Note: the PDK is modified. The flow below ran on ASAP7 with modified .lib files, in which the cells' delays, pin capacitances and power were randomly rescaled. The results are therefore not those of the original ASAP7. The other PDK files (.lef, .gds, wire RC) are unchanged.

### config.mk
export PLATFORM = asap7
export DESIGN_NAME = inst_loader_flat
export DESIGN_NICKNAME = d
export VERILOG_FILES = /design/src/rtl/inst_loader_pkg.sv /design/src/rtl/inst_loader_if.sv /design/src/rtl/inst_loader.sv /design/src/flat_wrapper.sv
export SDC_FILE = /design/constraint.sdc
export NUM_CORES = 1
export LEC_CHECK = 0
export BUFFER_PORTS_ARGS = -buffer_cell BUFx2_ASAP7_75t_R
export CORE_MARGIN = 1.5
export CORE_UTILIZATION = 25
export CORNER = TC
export DETAILED_ROUTE_END_ITERATION = 10
export GPL_TIMING_DRIVEN = 0
export SETUP_SLACK_MARGIN = 10.0
export SLEW_MARGIN = 5
export SYNTH_ARGS = -nofsm -noshare
export SYNTH_HDL_FRONTEND = slang
export SYNTH_SLANG_ARGS = --single-unit
export TC_NLDM_LIB_FILES = /design/modified/asap7sc7p5t_AO_RVT_TT_nldm_211120.lib /design/modified/asap7sc7p5t_INVBUF_RVT_TT_nldm_220122.lib /design/modified/asap7sc7p5t_OA_RVT_TT_nldm_211120.lib /design/modified/asap7sc7p5t_SIMPLE_RVT_TT_nldm_211120.lib /design/modified/asap7sc7p5t_SEQ_RVT_TT_nldm_220123.lib
### constraint.sdc
# times in ps, capacitances in fF
create_clock -name clk -period 285 [get_ports clk]
set_input_delay 14.25 -clock clk [delete_from_list [all_inputs] [get_ports clk]]
set_output_delay 14.25 -clock clk [all_outputs]
set_load 1 [all_outputs]
### src/rtl/inst_loader_pkg.sv
// Shared constants and types for the boot-time instruction loader.
// The frame is a length byte (word count), a little-endian payload, then an XOR checksum byte.
package inst_loader_pkg;

   localparam int MEM_BYTES      = 256;
   localparam int BYTES_PER_WORD = 4;
   localparam int MAX_WORDS      = MEM_BYTES / BYTES_PER_WORD;
   localparam int ADDR_W         = $clog2(MEM_BYTES);
   localparam int CNT_W          = ADDR_W + 1;

   localparam logic [7:0] CSUM_SEED = 8'h00;
   localparam logic [7:0] FILL_BYTE = 8'h00;

   typedef enum logic [2:0] {
      ST_IDLE = 3'd0,
      ST_LEN  = 3'd1,
      ST_DATA = 3'd2,
      ST_CSUM = 3'd3,
      ST_FILL = 3'd4,
      ST_DONE = 3'd5,
      ST_ERR  = 3'd6
   } state_e;

   // A length byte is usable when it names 1..MAX_WORDS words.
   function automatic logic len_ok(input logic [7:0] n);
      return (n != 8'd0) && (n <= 8'(MAX_WORDS));
   endfunction

endpackage

### src/rtl/inst_loader_if.sv
// Byte stream in (valid/ready) and byte write port out of the loader.
// Handshake: a byte transfers in any cycle where in_valid && in_ready; in_ready never depends on in_valid.
interface inst_loader_if;
   import inst_loader_pkg::*;

   logic              in_valid;
   logic [7:0]        in_data;
   logic              in_ready;
   logic              mem_we;
   logic [ADDR_W-1:0] mem_waddr;
   logic [7:0]        mem_wdata;

   modport master (
      output in_valid, in_data,
      input  in_ready, mem_we, mem_waddr, mem_wdata
   );

   modport slave (
      input  in_valid, in_data,
      output in_ready, mem_we, mem_waddr, mem_wdata
   );

endinterface

### src/rtl/inst_loader.sv
// Parses a framed program image from the byte stream into the instruction store,
// zero-fills the unused tail and releases the CPU only after a matching checksum.
module inst_loader
   import inst_loader_pkg::*;
(
   input  logic         clk,
   input  logic         rst,
   input  logic         start,
   inst_loader_if.slave lif,
   output logic         cpu_run,
   output logic         err,
   output logic         busy,
   output state_e       dbg_state_o
);

   state_e            state_q;
   logic [CNT_W-1:0]  cnt_q;
   logic [CNT_W-1:0]  total_q;
   logic [7:0]        xor_q;
   logic              mem_we_q;
   logic [ADDR_W-1:0] waddr_q;
   logic [7:0]        wdata_q;
   logic              cpu_run_q;
   logic              err_q;

   logic              accept;
   logic [CNT_W-1:0]  cnt_d;
   logic [7:0]        xor_d;

   assign lif.in_ready = (state_q == ST_LEN) || (state_q == ST_DATA) || (state_q == ST_CSUM);
   assign busy         = lif.in_ready || (state_q == ST_FILL);
   assign accept       = lif.in_valid && lif.in_ready;
   assign cnt_d        = cnt_q + CNT_W'(1);
   assign xor_d        = xor_q ^ lif.in_data;

   assign lif.mem_we    = mem_we_q;
   assign lif.mem_waddr = waddr_q;
   assign lif.mem_wdata = wdata_q;
   assign cpu_run       = cpu_run_q;
   assign err           = err_q;
   assign dbg_state_o   = state_q;

   always_ff @(posedge clk) begin
      if (rst) begin
         state_q   <= ST_IDLE;
         cnt_q     <= '0;
         total_q   <= '0;
         xor_q     <= CSUM_SEED;
         mem_we_q  <= 1'b0;
         waddr_q   <= '0;
         wdata_q   <= '0;
         cpu_run_q <= 1'b0;
         err_q     <= 1'b0;
      end else begin
         mem_we_q <= 1'b0;
         case (state_q)
            ST_IDLE, ST_DONE, ST_ERR: begin
               if (start) begin
                  state_q   <= ST_LEN;
                  cnt_q     <= '0;
                  xor_q     <= CSUM_SEED;
                  cpu_run_q <= 1'b0;
                  err_q     <= 1'b0;
               end
            end
            ST_LEN: begin
               if (accept) begin
                  if (len_ok(lif.in_data)) begin
                     // N <= 64, so 4*N fits the 9-bit counter without bit 7 of N.
                     total_q <= {lif.in_data[6:0], 2'b00};
                     state_q <= ST_DATA;
                  end else begin
                     state_q <= ST_ERR;
                     err_q   <= 1'b1;
                  end
               end
            end
            ST_DATA: begin
               if (accept) begin
                  mem_we_q <= 1'b1;
                  waddr_q  <= cnt_q[ADDR_W-1:0];
                  wdata_q  <= lif.in_data;
                  xor_q    <= xor_d;
                  cnt_q    <= cnt_d;
                  if (cnt_d == total_q) state_q <= ST_CSUM;
               end
            end
            ST_CSUM: begin
               if (accept) begin
                  if (lif.in_data != xor_q) begin
                     state_q <= ST_ERR;
                     err_q   <= 1'b1;
                  end else if (total_q == CNT_W'(MEM_BYTES)) begin
                     state_q   <= ST_DONE;
                     cpu_run_q <= 1'b1;
                  end else begin
                     // cnt already equals total here: the tail starts right after the payload.
                     state_q <= ST_FILL;
                  end
               end
            end
            ST_FILL: begin
               mem_we_q <= 1'b1;
               waddr_q  <= cnt_q[ADDR_W-1:0];
               wdata_q  <= FILL_BYTE;
               cnt_q    <= cnt_d;
               if (cnt_q == CNT_W'(MEM_BYTES - 1)) begin
                  state_q   <= ST_DONE;
                  cpu_run_q <= 1'b1;
               end
            end
            default: state_q <= ST_IDLE;
         endcase
      end
   end

endmodule

### src/flat_wrapper.sv
// flat-port wrapper written by rule: the top's interface ports become plain ports
module inst_loader_flat import inst_loader_pkg::*;
  (clk, rst, start, cpu_run, err, busy, dbg_state_o, lif_in_valid, lif_in_data, lif_in_ready, lif_mem_we, lif_mem_waddr, lif_mem_wdata);
  inst_loader_if lif_i ();
  input  logic clk;
  input  logic rst;
  input  logic start;
  output logic cpu_run;
  output logic err;
  output logic busy;
  output state_e dbg_state_o;
  input wire logic [$bits(lif_i.in_valid)-1:0] lif_in_valid;
  input wire logic [$bits(lif_i.in_data)-1:0] lif_in_data;
  output wire logic [$bits(lif_i.in_ready)-1:0] lif_in_ready;
  output wire logic [$bits(lif_i.mem_we)-1:0] lif_mem_we;
  output wire logic [$bits(lif_i.mem_waddr)-1:0] lif_mem_waddr;
  output wire logic [$bits(lif_i.mem_wdata)-1:0] lif_mem_wdata;
  assign lif_i.in_valid = lif_in_valid;
  assign lif_i.in_data = lif_in_data;
  assign lif_in_ready = lif_i.in_ready;
  assign lif_mem_we = lif_i.mem_we;
  assign lif_mem_waddr = lif_i.mem_waddr;
  assign lif_mem_wdata = lif_i.mem_wdata;
  inst_loader u_core (.clk(clk), .rst(rst), .start(start), .lif(lif_i), .cpu_run(cpu_run), .err(err), .busy(busy), .dbg_state_o(dbg_state_o));
endmodule
### asap7_excerpts/config.mk
# From asap7/config.mk (excerpt)
# A value set with ?= is a default, which the design's own settings replace.
export DONT_USE_CELLS          = *x1p*_ASAP7* *xp*_ASAP7*
export DONT_USE_CELLS          += SDF* ICG*
export PLACE_DENSITY ?= 0.60
export MIN_ROUTING_LAYER       ?= M2
export MIN_CLK_ROUTING_LAYER   ?= M4
export MAX_ROUTING_LAYER       ?= M7
### asap7_excerpts/tech.lef
# From asap7/lef/asap7_tech_1x_201209.lef (excerpt)
LAYER M2
  TYPE ROUTING ;
  DIRECTION HORIZONTAL ;
  WIDTH 0.018 ;
  PITCH 0.045 0.036 ;
END M2
LAYER M3
  TYPE ROUTING ;
  DIRECTION VERTICAL ;
  PITCH 0.036 ;
  WIDTH 0.018 ;
END M3
LAYER M4
  TYPE ROUTING ;
  DIRECTION HORIZONTAL ;
  PITCH 0.048 ;
  WIDTH 0.024 ;
END M4
LAYER M5
  TYPE ROUTING ;
  DIRECTION VERTICAL ;
  PITCH 0.048 ;
  WIDTH 0.024 ;
END M5
LAYER M6
  TYPE ROUTING ;
  DIRECTION HORIZONTAL ;
  PITCH 0.064 ;
  WIDTH 0.032 ;
END M6
LAYER M7
  TYPE ROUTING ;
  DIRECTION VERTICAL ;
  PITCH 0.064 ;
  WIDTH 0.032 ;
  TYPE ROUTING ;
  DIRECTION VERTICAL ;
END M7
# From asap7/lef/asap7sc7p5t_28_R_1x_220121a.lef (excerpt)
SITE asap7sc7p5t
  CLASS CORE ;
  SIZE 0.054 BY 0.270 ;
END asap7sc7p5t
### asap7_excerpts/setRC.tcl
# From asap7/setRC.tcl (excerpt)
# kohm/um and fF/um, for estimates until the routed wires are extracted.
set_layer_rc -layer M2 -resistance 4.62311E-02 -capacitance 1.84542E-01
set_layer_rc -layer M3 -resistance 3.63251E-02 -capacitance 1.53955E-01
set_layer_rc -layer M4 -resistance 2.03083E-02 -capacitance 1.89434E-01
set_layer_rc -layer M5 -resistance 1.93005E-02 -capacitance 1.71593E-01
set_layer_rc -layer M6 -resistance 1.18619E-02 -capacitance 1.76146E-01
set_layer_rc -layer M7 -resistance 1.25311E-02 -capacitance 1.47030E-01
set_wire_rc -signal -resistance 3.23151E-02 -capacitance 1.73323E-01
set_wire_rc -clock -resistance 5.13971E-02 -capacitance 1.44549E-01
### asap7_excerpts/modified/cells.lib
/* Modified .lib (not the original ASAP7 values) */
/* Excerpt of the modified library that the flow read. It holds, for a selection of cell families,
   the type with the most total area after synthesis (run 1). It also covers part of the worst setup
   path after synthesis (run 1). Some of that path's arcs have their delay table, with only the
   index points near the path's slews and loads. Of an arc's conditions, only those that set its
   delay on the path are kept. Further tables are examples, with their first few index points only.
   Units and nominal conditions, the same in each file, are given once. Everything else is left out.
   */
/* /design/modified/asap7sc7p5t_AO_RVT_TT_nldm_211120.lib (modified) */
library (asap7sc7p5t_AO_RVT_TT_nldm_211120) {
  delay_model : table_lookup;
  capacitive_load_unit (1,ff);
  leakage_power_unit : "1pW";
  time_unit : "1ps";
  voltage_unit : "1V";
  nom_voltage : 0.7;
  lu_table_template (delay_template_7x7_x1) {
    variable_1 : input_net_transition;
    variable_2 : total_output_net_capacitance;
  }
  cell (AO21x1_ASAP7_75t_R) {
    area : 0.08748;
    leakage_power () {
      value : 162.586;
    }
    pin (Y) {
      direction : output;
      function : "(A1 * A2) + (B)";
    }
    pin (A1) {
      direction : input;
      capacitance : 0.472621;
    }
    pin (A2) {
      direction : input;
      capacitance : 0.484517;
    }
    pin (B) {
      direction : input;
      capacitance : 0.485126;
    }
  }
  cell (AO22x1_ASAP7_75t_R) {
    area : 0.13122;
    pin (Y) {
      direction : output;
      function : "(A1 * A2) + (B1 * B2)";
      timing () {
        related_pin : "A2";
        timing_sense : positive_unate;
        timing_type : combinational;
        when : "(A1 * !B1 * B2)";
        cell_fall (delay_template_7x7_x1) {
          index_1 ("20, 40, 80, 160");
          index_2 ("0.72, 1.44");
          values ( \
            "32.7292, 36.5141", \
            "38.0879, 41.9065", \
            "46.1482, 50.1977", \
            "57.4608, 61.8265" \
          );
        }
      }
    }
    pin (A1) {
      direction : input;
      capacitance : 0.317293;
    }
    pin (A2) {
      direction : input;
      capacitance : 0.34729;
    }
    pin (B1) {
      direction : input;
      capacitance : 0.337392;
    }
    pin (B2) {
      direction : input;
      capacitance : 0.359926;
    }
  }
}
/* /design/modified/asap7sc7p5t_INVBUF_RVT_TT_nldm_220122.lib (modified) */
library (asap7sc7p5t_INVBUF_RVT_TT_nldm_211120) {
  lu_table_template (delay_template_7x7_x1) {
    variable_1 : input_net_transition;
    variable_2 : total_output_net_capacitance;
  }
  power_lut_template (power_template_7x7_x1) {
    variable_1 : input_transition_time;
    variable_2 : total_output_net_capacitance;
  }
  cell (BUFx2_ASAP7_75t_R) {
    area : 0.0729;
    leakage_power () {
      value : 151.433;
    }
    pin (Y) {
      direction : output;
      function : "A";
      internal_power () {
        related_pin : "A";
        rise_power (power_template_7x7_x1) {
          index_1 ("5, 10, 20");
          index_2 ("1.44, 2.88, 5.76");
          values ( \
            "0.147724, 0.154788, 0.161168", \
            "0.144626, 0.151104, 0.158328", \
            "0.138177, 0.142312, 0.146951" \
          );
        }
      }
    }
    pin (A) {
      direction : input;
      capacitance : 0.384681;
    }
  }
  cell (BUFx6f_ASAP7_75t_R) {
    area : 0.1458;
    pin (Y) {
      direction : output;
      function : "A";
      timing () {
        related_pin : "A";
        timing_sense : positive_unate;
        timing_type : combinational;
        cell_fall (delay_template_7x7_x1) {
          index_1 ("20, 40, 80, 160");
          index_2 ("5.76, 11.52, 23.04");
          values ( \
            "21.3658, 24.7945, 30.8965", \
            "26.9381, 30.4859, 36.638", \
            "34.6831, 38.379, 44.6904", \
            "45.1871, 49.2282, 55.8254" \
          );
        }
      }
    }
    pin (A) {
      direction : input;
      capacitance : 0.866066;
    }
  }
  cell (INVx1_ASAP7_75t_R) {
    area : 0.04374;
    leakage_power () {
      value : 75.2034;
    }
    pin (Y) {
      direction : output;
      function : "!A";
    }
    pin (A) {
      direction : input;
      capacitance : 0.42775;
    }
  }
  cell (INVx3_ASAP7_75t_R) {
    area : 0.0729;
    pin (Y) {
      direction : output;
      function : "!A";
      timing () {
        related_pin : "A";
        timing_sense : negative_unate;
        timing_type : combinational;
        cell_rise (delay_template_7x7_x1) {
          index_1 ("5, 10, 20, 40");
          index_2 ("1.44, 2.88, 5.76, 11.52");
          values ( \
            "5.16369, 6.98305, 10.4536, 17.4234", \
            "6.68041, 8.63842, 12.1297, 19.0793", \
            "8.86926, 11.478, 15.5527, 22.4635", \
            "11.8037, 15.5451, 21.116, 29.3941" \
          );
        }
      }
    }
    pin (A) {
      direction : input;
      capacitance : 1.21913;
    }
  }
}
/* /design/modified/asap7sc7p5t_OA_RVT_TT_nldm_211120.lib (modified) */
library (asap7sc7p5t_OA_RVT_TT_nldm_211120) {
  lu_table_template (delay_template_7x7_x1) {
    variable_1 : input_net_transition;
    variable_2 : total_output_net_capacitance;
  }
  power_lut_template (power_template_7x7_x1) {
    variable_1 : input_transition_time;
    variable_2 : total_output_net_capacitance;
  }
  cell (OA21x2_ASAP7_75t_R) {
    area : 0.10206;
    leakage_power () {
      value : 151.149;
    }
    pin (Y) {
      direction : output;
      function : "(A1 * B) + (A2 * B)";
      internal_power () {
        related_pin : "B";
        when : "(!A1 * A2)";
        rise_power (power_template_7x7_x1) {
          index_1 ("5, 10, 20");
          index_2 ("1.44, 2.88, 5.76");
          values ( \
            "0.140738, 0.147539, 0.15444", \
            "0.137738, 0.144334, 0.151411", \
            "0.134347, 0.137401, 0.145087" \
          );
        }
      }
    }
    pin (A1) {
      direction : input;
      capacitance : 0.515856;
    }
    pin (A2) {
      direction : input;
      capacitance : 0.543949;
    }
    pin (B) {
      direction : input;
      capacitance : 0.532568;
    }
  }
  cell (OAI21x1_ASAP7_75t_R) {
    area : 0.11664;
    pin (Y) {
      direction : output;
      function : "(!A1 * !A2) + (!B)";
      timing () {
        related_pin : "A1";
        timing_sense : negative_unate;
        timing_type : combinational;
        cell_rise (delay_template_7x7_x1) {
          index_1 ("10, 20, 40");
          index_2 ("0.72, 1.44");
          values ( \
            "12.915, 16.0524", \
            "16.3448, 19.6451", \
            "21.2475, 25.6036" \
          );
        }
      }
    }
    pin (A1) {
      direction : input;
      capacitance : 1.03453;
    }
    pin (A2) {
      direction : input;
      capacitance : 0.885822;
    }
    pin (B) {
      direction : input;
      capacitance : 1.16314;
    }
  }
}
/* /design/modified/asap7sc7p5t_SIMPLE_RVT_TT_nldm_211120.lib (modified) */
library (asap7sc7p5t_SIMPLE_RVT_TT_nldm_211120) {
  lu_table_template (delay_template_7x7_x1) {
    variable_1 : input_net_transition;
    variable_2 : total_output_net_capacitance;
  }
  cell (AND3x1_ASAP7_75t_R) {
    area : 0.08748;
    leakage_power () {
      value : 80.608;
    }
    pin (Y) {
      direction : output;
      function : "(A * B * C)";
      timing () {
        related_pin : "C";
        timing_sense : positive_unate;
        timing_type : combinational;
        cell_rise (delay_template_7x7_x1) {
          index_1 ("5, 10, 20");
          index_2 ("0.72, 1.44, 2.88");
          values ( \
            "28.661, 33.2719, 41.229", \
            "29.8698, 34.4728, 42.42", \
            "32.024, 36.615, 44.543" \
          );
        }
      }
    }
    pin (A) {
      direction : input;
      capacitance : 0.418726;
    }
    pin (B) {
      direction : input;
      capacitance : 0.392641;
    }
    pin (C) {
      direction : input;
      capacitance : 0.392126;
    }
  }
  cell (FAx1_ASAP7_75t_R) {
    area : 0.20412;
    leakage_power () {
      value : 326.771;
    }
    pin (CON) {
      direction : output;
      function : "(!A * !B) + (!A * !CI) + (!B * !CI)";
    }
    pin (SN) {
      direction : output;
      function : "(A * B * !CI) + (A * !B * CI) + (!A * B * CI) + (!A * !B * !CI)";
      timing () {
        related_pin : "A";
        timing_sense : non_unate;
        timing_type : combinational;
        cell_fall (delay_template_7x7_x1) {
          index_1 ("10, 20");
          index_2 ("0.72, 1.44");
          values ( \
            "46.4387, 62.5086", \
            "49.7142, 65.8941" \
          );
        }
      }
    }
    pin (A) {
      direction : input;
      capacitance : 1.16925;
    }
    pin (B) {
      direction : input;
      capacitance : 1.27789;
    }
    pin (CI) {
      direction : input;
      capacitance : 0.956454;
    }
  }
  cell (NAND2x1_ASAP7_75t_R) {
    area : 0.08748;
    leakage_power () {
      value : 133.204;
    }
    pin (Y) {
      direction : output;
      function : "(!A) + (!B)";
      timing () {
        related_pin : "A";
        timing_sense : negative_unate;
        timing_type : combinational;
        cell_rise (delay_template_7x7_x1) {
          index_1 ("5, 10");
          index_2 ("0.72, 1.44, 2.88");
          values ( \
            "10.896, 14.0084, 20.0789", \
            "12.6971, 15.9117, 21.962" \
          );
        }
      }
    }
    pin (A) {
      direction : input;
      capacitance : 0.861459;
    }
    pin (B) {
      direction : input;
      capacitance : 0.861588;
    }
  }
  cell (NOR2x1_ASAP7_75t_R) {
    area : 0.08748;
    leakage_power () {
      value : 98.4754;
    }
    pin (Y) {
      direction : output;
      function : "(!A * !B)";
      timing () {
        related_pin : "A";
        timing_sense : negative_unate;
        timing_type : combinational;
        cell_rise (delay_template_7x7_x1) {
          index_1 ("5, 10, 20");
          index_2 ("0.72, 1.44, 2.88");
          values ( \
            "10.9205, 14.2217, 20.7252", \
            "12.6897, 16.017, 22.5543", \
            "15.4987, 19.2011, 25.7735" \
          );
        }
      }
    }
    pin (A) {
      direction : input;
      capacitance : 0.660898;
    }
    pin (B) {
      direction : input;
      capacitance : 0.671339;
    }
  }
  cell (OR2x2_ASAP7_75t_R) {
    area : 0.08748;
    leakage_power () {
      value : 250.811;
    }
    pin (Y) {
      direction : output;
      function : "(A) + (B)";
    }
    pin (A) {
      direction : input;
      capacitance : 0.410441;
    }
    pin (B) {
      direction : input;
      capacitance : 0.421819;
    }
  }
  cell (OR4x2_ASAP7_75t_R) {
    area : 0.11664;
    pin (Y) {
      direction : output;
      function : "(A) + (B) + (C) + (D)";
      timing () {
        related_pin : "C";
        timing_sense : positive_unate;
        timing_type : combinational;
        cell_fall (delay_template_7x7_x1) {
          index_1 ("5, 10, 20");
          index_2 ("1.44, 2.88");
          values ( \
            "46.531, 51.4274", \
            "47.6799, 52.5829", \
            "49.7608, 54.6496" \
          );
        }
      }
    }
    pin (A) {
      direction : input;
      capacitance : 0.481344;
    }
    pin (B) {
      direction : input;
      capacitance : 0.446777;
    }
    pin (C) {
      direction : input;
      capacitance : 0.444142;
    }
    pin (D) {
      direction : input;
      capacitance : 0.458248;
    }
  }
  cell (XOR2x2_ASAP7_75t_R) {
    area : 0.16038;
    leakage_power () {
      value : 287.154;
    }
    pin (Y) {
      direction : output;
      function : "(A * !B) + (!A * B)";
      timing () {
        related_pin : "A";
        timing_sense : positive_unate;
        timing_type : combinational;
        when : "!B";
        cell_rise (delay_template_7x7_x1) {
          index_1 ("5, 10, 20");
          index_2 ("1.44, 2.88, 5.76");
          values ( \
            "27.7728, 32.4829, 40.5553", \
            "29.2272, 33.9341, 42.0064", \
            "31.9239, 36.6089, 44.653" \
          );
        }
      }
    }
    pin (A) {
      direction : input;
      capacitance : 0.635378;
    }
    pin (B) {
      direction : input;
      capacitance : 0.670701;
    }
  }
}
/* /design/modified/asap7sc7p5t_SEQ_RVT_TT_nldm_220123.lib (modified) */
library (asap7sc7p5t_SEQ_RVT_TT_nldm_220123) {
  lu_table_template (delay_template_7x7) {
    variable_1 : input_net_transition;
    variable_2 : total_output_net_capacitance;
  }
  power_lut_template (passive_power_template_7x1) {
    variable_1 : input_transition_time;
  }
  cell (DFFHQNx1_ASAP7_75t_R) {
    area : 0.2916;
    leakage_power () {
      value : 351.498;
    }
    pin (QN) {
      direction : output;
      function : "IQN";
      timing () {
        related_pin : "CLK";
        timing_sense : non_unate;
        timing_type : rising_edge;
        cell_fall (delay_template_7x7) {
          index_1 ("5, 10");
          index_2 ("1.44, 2.88, 5.76");
          values ( \
            "58.2235, 67.7866, 82.0769", \
            "60.2215, 69.7856, 84.0763" \
          );
        }
      }
    }
    pin (CLK) {
      direction : input;
      capacitance : 0.308578;
      internal_power () {
        when : "(!D * !QN)";
        fall_power (passive_power_template_7x1) {
          index_1 ("5, 10");
          values ( \
            "0.390209, 0.387875" \
          );
        }
      }
    }
    pin (D) {
      direction : input;
      capacitance : 0.363234;
    }
    ff (IQN,IQNN) {
      clocked_on : "CLK";
      next_state : "!D";
    }
  }
}
# results with the modified .lib
After elaboration in Yosys (flattened, before gate mapping)
Index checks and enable logic that the tools add are counted.

Add/sub/neg operators: 1. Multiplexer cells: 33. Magnitude comparators: 1. Bitwise logic cells: 1. Reductions and logical operators: 20. Equality and inequality tests: 20.

Operators with widths (count): case mux 8 bit (2 select lines) (3); two-way mux 8 bit (4); case mux 9 bit (3 select lines) (1); two-way mux 3 bit (8); two-way mux 9 bit (2); AND reduction 6 bit (3); case mux 3 bit (5 select lines) (1); inequality test 2 bit, second input constant (7); two-way mux 1 bit (11); adder 9 x 1 -> 9 bit, second input constant (1); == test 3 bit, second input constant (3); == test 9 x 8 -> 1 bit, second input constant (1); == test 9 bit (1); AND reduction 3 bit (3); nonzero test 3 bit (3); <= comparator 8 x 7 -> 1 bit, second input constant (1); inequality test 8 bit (1); nonzero test 8 bit (1); bitwise XOR 8 bit (1); == test 7 bit, second input constant (1); == test 3 x 2 -> 1 bit, second input constant (2); inequality test 2 x 1 -> 1 bit, second input constant (3); case mux 1 bit (3 select lines) (2); nonzero test 2 bit (2); 7 further kinds (10).

Flip-flop bits (word level): 46. Word-level logic and storage cells: 85. Output and inout bits: 24.

Longest topological paths before layout
Gate-level depths: netlist (run 1).

Depth after elaboration: 6. Mapped depth: 9. Mapped depth without buffers: 7.

Worst setup path after synthesis (run 1)
No wires, ideal clock.

Kind: reg-to-reg. Start: register u_core.state_q[0] (netlist: u_core.dbg_state_o[0]). End: register u_core.err_q (netlist: u_core.err). Arrival: 316.2 ps. Path slack: -44.8 ps. Required time: 271.3 ps. Clock period less this slack: 329.8 ps. Stages on the path, launching flop included: 9. Buffers on the path: 2. Path through: DFFHQNx1 BUFx6f INVx3 FAx1 AO22x1 OR4x2 OAI21x1 AND3x1 BUFx3.

Longest elaborated chain between the ends: 6. Elaborated cells on any way between the ends: 18.

Ends and longest elaborated chain: start: declaration (RTL line inst_loader.sv:16) `state_e state_q;`; start signal: assignment (RTL line inst_loader.sv:45) `state_q <= ST_IDLE;`; start signal: assignment (RTL line inst_loader.sv:59) `state_q <= ST_LEN;`; start signal: assignment (RTL line inst_loader.sv:71) `state_q <= ST_DATA;`; == test 3 x 1 -> 1 bit or == test 3 x 2 -> 1 bit (tied branches) (RTL line inst_loader.sv:30, inst_loader.sv:56); logical OR 1 bit (2 in a row) (RTL line inst_loader.sv:30) `assign lif.in_ready = (state_q == ST_LEN) || (state_q == ST_DATA) || (state_q == ST_CSUM);`; logical AND 1 bit (RTL line inst_loader.sv:32) `assign accept = lif.in_valid && lif.in_ready;`; inequality test 2 x 1 -> 1 bit (no source line); AND reduction 6 bit (no source line); end signal: assignment (RTL line inst_loader.sv:53) `err_q <= 1'b0;`; end signal: assignment (RTL line inst_loader.sv:63) `err_q <= 1'b0;`; end signal: assignment (RTL line inst_loader.sv:74) `err_q <= 1'b1;`; end: declaration (RTL line inst_loader.sv:24) `logic err_q;`.

Several ways; a longest one is shown, not always the timed one. A chain may end at the register's enable or synchronous reset.

Worst setup path in the final report (run 1)
Start: register u_core.cnt_q[2]. End: register u_core.state_q[1] (netlist: u_core.dbg_state_o[1]).

Longest elaborated chain between the ends: 4. Elaborated cells on any way between the ends: 6.

Ends and longest elaborated chain: start: declaration (RTL line inst_loader.sv:17) `logic [CNT_W-1:0] cnt_q;`; start signal: assignment (RTL line inst_loader.sv:84) `cnt_q <= cnt_d;`; start signal: assignment (RTL line inst_loader.sv:106) `cnt_q <= cnt_d;`; adder 9 x 1 -> 9 bit (RTL line inst_loader.sv:33) `assign cnt_d = cnt_q + CNT_W'(1);`; == test 9 bit (RTL line inst_loader.sv:85) `if (cnt_d == total_q) state_q <= ST_CSUM;`; inequality test 2 bit (no source line); AND reduction 6 bit (no source line) (*); end signal: assignment (RTL line inst_loader.sv:85); end signal: assignment (RTL line inst_loader.sv:91) `state_q <= ST_ERR;`; end signal: assignment (RTL line inst_loader.sv:94) `state_q <= ST_DONE;`.

Every way passes the cells marked *; elsewhere a longest branch is shown, timed or not.

Cells and area after synthesis (run 1), for the excerpt's cell types
Instances and area: DFFHQNx1 (count 46, area of all instances 13.414 µm²); OA21x2 (count 29, area of all instances 2.960 µm²); BUFx2 (count 32, area of all instances 2.333 µm²); AND3x1 (count 25, area of all instances 2.187 µm²); NAND2x1 (count 20, area of all instances 1.750 µm²); XOR2x2 (count 9, area of all instances 1.443 µm²); AO21x1 (count 16, area of all instances 1.400 µm²); INVx1 (count 32, area of all instances 1.400 µm²); NOR2x1 (count 13, area of all instances 1.137 µm²); BUFx6f (count 6, area of all instances 0.875 µm²); OR2x2 (count 8, area of all instances 0.700 µm²); OAI21x1 (count 5, area of all instances 0.583 µm²); OR4x2 (count 2, area of all instances 0.233 µm²); FAx1 (count 1, area of all instances 0.204 µm²); INVx3 (count 2, area of all instances 0.146 µm²); AO22x1 (count 1, area of all instances 0.131 µm²); other types (26) (count 103, area of all instances 12.728 µm²); total (count 350, area of all instances 43.623 µm²).

Worst setup path after synthesis (run 1), arc by arc
No wires, ideal clock.

Kind: reg-to-reg. Clock arrival at the launching flip-flop: 0.0 ps.

Arc by arc: DFFHQNx1 (pins CLK to QN, transitions rise to fall, input slew 0.0 ps, fanout 4, output load 3.81 fF, cell delay 70.4 ps); BUFx6f (pins A to Y, transitions fall to fall, input slew 46.9 ps, fanout 10, output load 6.08 fF, cell delay 28.5 ps); INVx3 (pins A to Y, transitions fall to rise, input slew 11.8 ps, fanout 8, output load 5.21 fF, cell delay 12.1 ps); FAx1 (pins A to SN, transitions rise to fall, input slew 16.4 ps, fanout 3, output load 1.29 fF, cell delay 61.3 ps); AO22x1 (pins A2 to Y, transitions fall to fall, input slew 43.4 ps, fanout 1, output load 0.44 fF, cell delay 37.3 ps); OR4x2 (pins C to Y, transitions fall to fall, input slew 11.5 ps, fanout 2, output load 1.51 fF, cell delay 48.2 ps); OAI21x1 (pins A1 to Y, transitions fall to rise, input slew 18.1 ps, fanout 1, output load 0.39 fF, cell delay 14.2 ps); AND3x1 (pins C to Y, transitions rise to rise, input slew 15.2 ps, fanout 1, output load 0.45 fF, cell delay 29.3 ps); BUFx3 (pins A to Y, transitions rise to rise, input slew 13.2 ps, fanout 1, output load 0.36 fF, cell delay 14.9 ps).

Arrival: 316.2 ps. Required time: 271.3 ps. Path slack: -44.8 ps.

# results with the modified .lib
==> run_results.csv, run 1 <==
group,metric,value,unit
pwr,p_seq_frac,0.221,
critical_path,cp-end-kind,"flip-flop",
cts,clock_sinks,46,
cts,clockBufferDepth,2,
yosys,async_flop_share,0,
sta,setup_viol,6,
sta,finalCritPeriodShare,1.055,
pwr,clock_power_share,0.099,
yosys,synth_nets,363,
floorplanning,die_w,16.21,um
sta,final-hold-violation-count,0,
floorplanning,die_h,16.21,um
sta,clock_skew,3.689,ps
critical_path,required,324,ps
grt,grt_pass1_vias,3221,
layout,final_cell_mix,"BUFx2, DFFHQNx1, BUFx3",
grt,gr-usage-all-layers,0.04601,
layout,final_common_cell,"BUFx2",
pwr,p_leak,0.07225,uW
yosys,syn-cell-area,43.62,um2
cts,cts_max_level,2,
layout,final_nets,441,
layout,final_cells,525,
routing,wirelength,989,um
outcome,violations,"negative setup slack",
worst_hold_path,hp-class,"in -> reg",
place,portBuffers,32,
grt,grt_pass1_wl,1584,um
pwr,powerDensity,14580,mW/mm2
routing,dr.first_iter.drc_count,71,
routing,vias,3333,
cts,cts_tree,"built",
cts,clock_latency,50,ps
pwr,p_comb_frac,0.679,
pwr,peakVddDrop,0.002673,V
critical_path,worstSetupPathType,"reg -> reg",
routing,drcViolationCount,0,
sta,fmax,3325,MHz
pwr,switching_share,0.3885,
floorplanning,initial_utilization,0.2555,
yosys,synth_top_flop_cell,"DFFHQNx1",
cts,path_clk_slew,20,ps
sta,fin_crit,300.8,ps
layout,diodes,0,
sta,worstMarginPinSlew,57.81,ps
cts,cts_root_buf,"BUFx4",
routing,viasPerCell,6.349,
yosys,synth-seq-cells,46,
floorplanning,io_pins,36,
floorplanning,core.rowCount,48,
grt,grt_max_degree,15,
floorplanning,dieArea,262.7,um2
place,place_inst,478,
sta,rsz0062_at_grt,"yes",
yosys,netlist_instances,350,
yosys,synth_cell_types,42,
critical_path,critPathLaunchType,"flip-flop",
sta,finalMaxSlewViolations,0,
routing,drt_pass1_iterations,4,
grt,overflow,0,
layout,syn_to_final_growth,27.74,%
yosys,ys_seq_area_frac,0.3075,
yosys,synth_area_leader_cell,"DFFHQNx1",
critical_path,path_max_fanout,5,
outcome,status,"finished with violations",
run,cap_violations,0,
critical_path,cp_data_arrival_time,339,ps
floorplanning,core-area,170.8,um2
pwr,power,812.3,uW
routing,wl_per_cell,1.884,um
yosys,avgSynthCellArea,0.1246,um2
pwr,p_switching,315.5,uW
sta,slew_headroom,0.8194,
place,hpwl,704.3,um
yosys,synth_warnings,1,
sta,fin_ws,-15.78,ps
yosys,yosysTopAreaCellShare,0.3075,
cts,numCtsBuffers,5,
yosys,synth_area_leaders,"DFFHQNx1, OA21x2, BUFx2",
routing,drtAntennaViolNets,0,
place,place_congestion,0.5309,
pwr,intPower,496.7,uW
layout,drive_gt1_frac,0.5524,
[state kept, by name, indices dropped and copies added, names as in the netlist]
register              cells
u_core.cnt_q              9
u_core.cpu_run            1
u_core.dbg_state_o        3
u_core.err                1
u_core.lif.mem_waddr      8
u_core.lif.mem_wdata      8
u_core.lif.mem_we         1
u_core.total_q            7
u_core.xor_q              8
[Yosys cell counts (3+ instances only)]
library cell and instances:
DFFHQNx1 46, BUFx2 32, INVx1 32, OA21x2 29, AND3x1 25, NAND2x1 20, OA211x2 18, AO21x1 16
NOR2x1 13, AOI21x1 11, AO32x1 10, BUFx3 9, XOR2x2 9, OR2x2 8, AND2x2 7, OR3x1 7
BUFx6f 6, OAI21x1 5, NAND2x2 4, XNOR2x1 4, XNOR2x2 4, AND4x1 3, BUFx4f 3
[worst max-delay path, cell delays in order, from the launching register on]
cell and delay (ps):
DFFHQNx1 61, BUFx6f 21, OR5x1 55, XNOR2x1 17, AND5x1 50, AO31x2 31
AND3x1 32, OA21x2 23
[what timing repair did]
| item | 4_1_cts | 5_1_grt |
|---|---|---|
| hold endpoints to repair | 3 | 8 |
| pin swaps | 32 | 43 |
| gates cloned | 2 | 2 |
| hold buffers | 2 | 8 |
| setup endpoints to repair | 42 | 42 |
| setup buffers | 36 | 9 |
| resized for setup | 33 | 23 |
[metrics by stage]
| stage | worst slack [ps] | hold slack [ps] | instance area [um2] | TNS [ps] | utilization |
|---|---|---|---|---|---|
| floorplan | -36.75 | 7.666 | 43.90 | -222.5 | - |
| global placement | -54.34 | 29.27 | 49.03 | -590.1 | 0.2871 |
| detailed placement | -60.55 | 29.66 | 49.03 | -694.4 | 0.2871 |
| CTS | -14.97 | 2.211 | 54.49 | -44.57 | 0.3191 |
| global route | -22.12 | 3.382 | 55.72 | -127.5 | 0.3263 |
| finish | -15.78 | 3.373 | 55.72 | -48.12 | 0.3263 |
[layer usage]
layer | vias up | wire (um) | GRT usage
M1 | 1325 | - | -
M2 | 1813 | 380 | 0.09809
M3 | 170 | 502 | 0.09835
M4 | 25 | 82 | 0.01473
M5 | 0 | 24 | 0.01031
M6 | 0 | 0 | 0
M7 | - | 0 | 0
[kinds of logic (layout without fill, tap and decap cells)]
logic type / after synthesis / count (layout) / synth area share
and+or+nand+nor: 104 / 104 / 0.2373
AOI/OAI and AO/OA: 96 / 97 / 0.2473
buffers and inverters: 85 / 163 / 0.1364
DFF: 46 / 46 / 0.3075
xor gates and xnor gates: 17 / 17 / 0.06384
adders and majority gates: 2 / 2 / 0.007687
[area by class of cell]
cell class                      count  area, um2
Buffer                             32      3.543
Tap cell                           96      2.799
Fill cell                         744      115.0
Timing Repair Buffer               88      8.063
Multi-Input combinational cell    220      25.47
Clock inverter                      2     0.1604
Inverter                           35      1.691
Sequential cell                    46      13.41
Clock buffer                        6     0.5832
[power by group through the flow]
stage	Sequential, uW	Combinational (uW)	Clock [uW]
finish	180	552	80.7
global route	181	580	88.1
CTS	180	527	82.8
detailed placement	188	437	0
global placement	188	434	0
floorplan	186	360	0
[path summary, 6_finish.rpt]
path | startpoint | endpoint | slack, ps | cells after the start
worst max-delay path | u_core.cnt_q[2] | u_core.dbg_state_o[1] | -16 | 7
worst min register to register | u_core.lif.mem_wdata[1] | u_core.lif.mem_wdata[1] | 73 | 2
worst min-delay path | lif_in_data[6] | u_core.lif.mem_wdata[6] | 3 | 3
worst max register to register | u_core.cnt_q[2] | u_core.dbg_state_o[1] | -16 | 7
(Power assumes the default switching activity.)
==> inputs of run 2 (changes only) <==
CORE_UTILIZATION = 41   (was 25)
# results with the modified .lib
==> run_results.csv, run 2 (synthesized netlist as in run 1, its figures left out) <==
group,metric,value,unit
routing,drtAntennaViolNets,0,
cts,cts_tree,"built",
sta,fin_crit,309.2,ps
layout,syn_to_final_growth,30.98,%
layout,final_cell_mix,"BUFx2, DFFHQNx1, BUFx3",
sta,worstMarginPinSlew,56.46,ps
place,place_congestion,0.5438,
sta,final-hold-violation-count,0,
layout,top_register,"u_core.cnt_q",
critical_path,timing.critical_path.from,"u_core.cnt_q[2]",
layout,final-seq-area,13.41,um2
grt,overflow,0,
sta,setup_viol,10,
critical_path,worstSetupPathType,"reg -> reg",
layout,nFillCells,555,
routing,wl_per_cell,1.927,um
layout,final_nets,459,
sta,slew_headroom,0.8236,
sta,finalMaxSlewViolations,0,
place,hpwl,666,um
sta,fmax,3235,MHz
sta,rsz0062_at_grt,"yes",
routing,dr.first_iter.drc_count,84,
layout,drive_gt1_frac,0.5682,
pwr,p_leak,0.07591,uW
floorplanning,core.rowCount,37,
layout,diodes,0,
worst_hold_path,hp-class,"in -> reg",
layout,largest_reg_flops,9,
critical_path,path_max_fanout,5,
place,portBuffers,32,
pwr,clock_power_share,0.087,
floorplanning,die_w,13.31,um
floorplanning,core-area,102.5,um2
critical_path,crit_slowest_cell,"DFFHQNx1",
outcome,status,"finished with violations",
floorplanning,io_pins,36,
cts,clock_sinks,46,
critical_path,cp-end-kind,"flip-flop",
critical_path,required,319,ps
sta,whs,5.093,ps
routing,drt_pass1_iterations,3,
critical_path,r2r_slack,-24,ps
layout,final_util,0.5575,
grt,gr-usage-all-layers,0.06646,
cts,cts_max_level,2,
layout,final_common_cell,"BUFx2",
pwr,powerDensity,14720,mW/mm2
routing,drcViolationCount,0,
pwr,switching_share,0.3893,
sta,clock_skew,5.908,ps
run,cap_violations,0,
layout,multiInputGateArea,25.41,um2
critical_path,ff2ff_path_depth,7,
routing,vias,3385,
floorplanning,initial_utilization,0.4256,
cts,clockBufferDepth,2,
critical_path,worstSetupEndpoint,"u_core.dbg_state_o[1]",
routing,viasPerCell,6.497,
floorplanning,die_h,13.31,um
outcome,violations,"negative setup slack",
grt,grt_pass1_wl,1549,um
worst_hold_path,holdPathStages,3,
sta,finalCritPeriodShare,1.085,
critical_path,cp_cell_sequence,"BUFx6f -> OR5x1 -> XNOR2x1 -> AND5x1 -> AO31x2 -> AND3x1 -> OA21x2",
critical_path,slowest_delay,66,ps
floorplanning,dieArea,177.3,um2
critical_path,rr_endpoint,"u_core.dbg_state_o[1]",
critical_path,r2r-start,"u_core.cnt_q[2]",
cts,clock_latency,49,ps
cts,numCtsBuffers,5,
critical_path,cp_data_arrival_time,344,ps
pwr,p_seq_frac,0.211,
pwr,p_switching,327.5,uW
cts,path_clk_slew,37,ps
grt,grt_pass1_vias,3096,
pwr,p_comb_frac,0.702,
grt,grt_max_degree,17,
cts,cts_root_buf,"BUFx2",
routing,wirelength,1004,um
pwr,peakVddDrop,0.005377,V
pwr,intPower,513.6,uW
sta,fin_ws,-24.16,ps
critical_path,critPathLaunchType,"flip-flop",
-- run 2: worst min path at each step --
| stage | start | endpoint | slack, ps |
|---|---|---|---|
| 6_report | lif_in_data[1] | u_core.lif.mem_wdata[1] | 5 |
| 3_5_place_dp | rst | u_core.cnt_q[2] | 30 |
| 4_1_cts | lif_in_data[0] | u_core.lif.mem_wdata[0] | 0.2 |
| 3_3_place_gp | rst | u_core.cnt_q[2] | 29 |
| 2_1_floorplan | rst | u_core.cnt_q[2] | 8 |
| 5_1_grt | lif_in_data[1] | u_core.lif.mem_wdata[1] | 0.8 |
-- run 2: per-layer routing --
metal,wire (um),vias to the layer above,GRT usage
M1,-,1358,-
M2,435,1862,0.1561
M3,488,141,0.1322
M4,59,24,0.01930
M5,20,0,0.01459
M6,0,0,0
M7,0,-,0
-- run 2: area by class of cell --
class	instances	share of cell area
Sequential cell	46	0.2348
Inverter	35	0.02960
Multi-Input combinational cell	220	0.4448
Timing Repair Buffer	106	0.1761
Buffer	32	0.06226
Tap cell	74	0.03776
Clock buffer	5	0.006379
Clock inverter	3	0.008421
-- run 2: power groups by stage --
| stage | sequential, uW | clock [uW] | combinational [uW] |
|---|---|---|---|
| 6_report | 178 | 73.5 | 590 |
| 5_1_grt | 179 | 82.0 | 617 |
| 4_1_cts | 178 | 77.2 | 536 |
| 3_5_place_dp | 188 | 0 | 434 |
| 3_3_place_gp | 188 | 0 | 433 |
| 2_1_floorplan | 186 | 0 | 360 |
-- run 2: worst max-delay path: cells and delay by family (launching register included) --
kind                   cells  cell delay [ps]
XOR/XNOR                   1               17
buffers and inverters      1               21
AO/OA/AOI/OAI              2               54
flip-flops                 1               66
AND/OR/NAND/NOR            3              136
-- run 2: metrics by stage --
step	worst slack, ps	TNS, ps	instance area (um2)	power (uW)	instances
after floorplan	-36.75	-222.5	43.90	545.6	350
after detailed placement	-58.82	-647.9	48.39	622.2	456
after global placement	-57.27	-629.2	48.39	620.6	456
after global routing	-31.43	-167.6	57.14	877.9	521
after CTS	-23.62	-77.92	54.47	791.0	505
final	-24.16	-73.13	57.14	841.2	521
-- run 2: timing repair --
action                                  CTS  global route
cloned                                    3             1
resized for setup                        34            28
pin swaps                                43            39
setup buffers                            34            21
endpoints found under the setup margin   42            41
hold endpoints to repair                  7             8
hold buffers                              7            11
==> inputs of run 3 (changes only) <==
clock period = 265 ps   (was 285 ps; I/O delays follow)
# results with the modified .lib
==> run_results.csv, run 3 (synthesized netlist as in run 1, its figures left out) <==
group,metric,value,unit
cts,clockBufferDepth,2,
floorplanning,initial_utilization,0.4256,
floorplanning,dieArea,177.3,um2
pwr,switching_share,0.3877,
cts,clock_latency,48,ps
sta,clock_skew,4.106,ps
sta,fmax,3255,MHz
cts,numCtsBuffers,5,
routing,drtAntennaViolNets,0,
critical_path,cp_data_arrival_time,343,ps
routing,viasPerCell,6.624,
grt,overflow,0,
worst_hold_path,hp-class,"in -> reg",
critical_path,path_max_fanout,7,
sta,setup_viol,47,
routing,wirelength,1032,um
floorplanning,die_h,13.31,um
cts,cts_root_buf,"BUFx2",
cts,cts_tree,"built",
sta,finalCritPeriodShare,1.159,
pwr,p_switching,364.3,uW
routing,drcViolationCount,0,
sta,worstMarginPinSlew,56.08,ps
pwr,intPower,575.4,uW
routing,drt_pass1_iterations,3,
routing,vias,3491,
layout,final_common_cell,"BUFx2",
floorplanning,io_pins,36,
sta,fin_crit,307.2,ps
routing,wl_per_cell,1.958,um
grt,grtUsagem2,0.1534,
pwr,clock_power_share,0.087,
outcome,violations,"negative setup slack",
outcome,status,"finished with violations",
grt,use_m4,0.01908,
place,portBuffers,32,
run,cap_violations,0,
layout,largest_reg_flops,9,
layout,syn_to_final_growth,33.56,%
pwr,peakVddDrop,0.006883,V
grt,grt_pass1_wl,1516,um
routing,dr.first_iter.drc_count,42,
floorplanning,core.rowCount,37,
sta,rsz0062_at_grt,"yes",
sta,final-hold-violation-count,0,
pwr,p_leak,0.07811,uW
critical_path,ff2ff_path_depth,7,
floorplanning,die_w,13.31,um
grt,grtUsagem3,0.1295,
critical_path,required,301,ps
grt,grt_pass1_vias,3032,
critical_path,worstSetupEndpoint,"u_core.dbg_state_o[1]",
layout,top_register,"u_core.cnt_q",
critical_path,worstSetupPathType,"reg -> reg",
grt,busiest_layer,"M2",
critical_path,r2r_slack,-42,ps
grt,grt_max_degree,18,
pwr,p_comb_frac,0.708,
sta,slew_headroom,0.8248,
layout,drive_gt1_frac,0.5850,
floorplanning,core-area,102.5,um2
place,hpwl,670.1,um
sta,finalMaxSlewViolations,0,
critical_path,r2r-start,"u_core.cnt_q[6]",
critical_path,rr_endpoint,"u_core.dbg_state_o[1]",
critical_path,cp-end-kind,"flip-flop",
critical_path,timing.critical_path.from,"u_core.cnt_q[6]",
layout,final_util,0.5684,
sta,whs,9.269,ps
critical_path,critPathLaunchType,"flip-flop",
grt,gr-usage-all-layers,0.06543,
layout,final_nets,465,
cts,path_clk_slew,35,ps
pwr,powerDensity,16130,mW/mm2
layout,final_cell_mix,"BUFx2, BUFx3, DFFHQNx1",
cts,clock_sinks,46,
pwr,p_seq_frac,0.205,
layout,diodes,0,
sta,fin_ws,-42.18,ps
cts,cts_max_level,2,
place,place_congestion,0.5317,
-- run 3: changes by cell type in the layout (fill, tap and decap cells not counted), sizes merged --
cell	delta
BUF	+5
AND2	+1
-- run 3: worst min path at each step --
stage / from / to / slack, ps / cells after the start
after floorplan: rst / u_core.cnt_q[2] / 7 / 1
after global placement: rst / u_core.cnt_q[2] / 28 / 2
after detailed placement: rst / u_core.cnt_q[2] / 29 / 2
after CTS: lif_in_data[6] / u_core.lif.mem_wdata[6] / 9 / 4
after global routing: rst / u_core.cnt_q[2] / 8 / 5
final: rst / u_core.cnt_q[2] / 9 / 5
-- run 3: power by group through the flow --
stage / logic [uW] / clock network, uW / registers, uW
2_1_floorplan: 397 / 0 / 200
3_3_place_gp: 476 / 0 / 202
3_5_place_dp: 478 / 0 / 202
4_1_cts: 563 / 84.1 / 192
5_1_grt: 696 / 90.2 / 194
6_report: 666 / 82.1 / 192
-- run 3: stage by stage --
step	cells	power [uW]	instance area, um2	setup TNS, ps	worst slack, ps
final	527	939.9	58.26	-793.1	-42.18
after global routing	527	979.8	58.26	-1122	-45.93
after global placement	456	678.1	48.70	-1181	-77.86
after CTS	510	839.1	54.57	-579.3	-39.92
after floorplan	350	596.4	44.21	-588.9	-56.61
after detailed placement	456	680.2	48.70	-1208	-80.32
-- run 3: layout make-up --
| type | count | area (um2) |
|---|---|---|
| buffer | 26 | 3.426 |
| clock buffer | 5 | 0.3645 |
| clock inverter | 3 | 0.5249 |
| fill | 544 | 44.24 |
| inverter | 35 | 1.764 |
| multi-input combinational | 221 | 25.85 |
| sequential | 46 | 13.41 |
| tap | 74 | 2.158 |
| timing repair buffer | 117 | 10.76 |
-- run 3: repair_timing --
action / CTS / global route
hold buffers: 11 / 8
resized for setup: 23 / 41
setup buffers: 35 / 27
pin swaps: 32 / 62
endpoints found under the setup margin: 47 / 47
hold endpoints to repair: 12 / 8
cloned: 2 / 5
-- run 3: layer usage --
metal | share of wire | wire length, um | vias up
M4 | 0.075 | 77 | 28
M5 | 0.021 | 22 | 0
M3 | 0.49 | 501 | 177
M7 | 0 | 0 | -
M1 | - | - | 1372
M6 | 0 | 0 | 0
M2 | 0.42 | 430 | 1914
-- run 3: worst max-delay path, cell delays in order (launching register included) --
cell      delay [ps]
DFFHQNx1          64
BUFx6f            22
OR4x1             49
NOR3x1            31
XNOR2x1           37
AO31x2            35
AND3x1            32
OA21x2            23
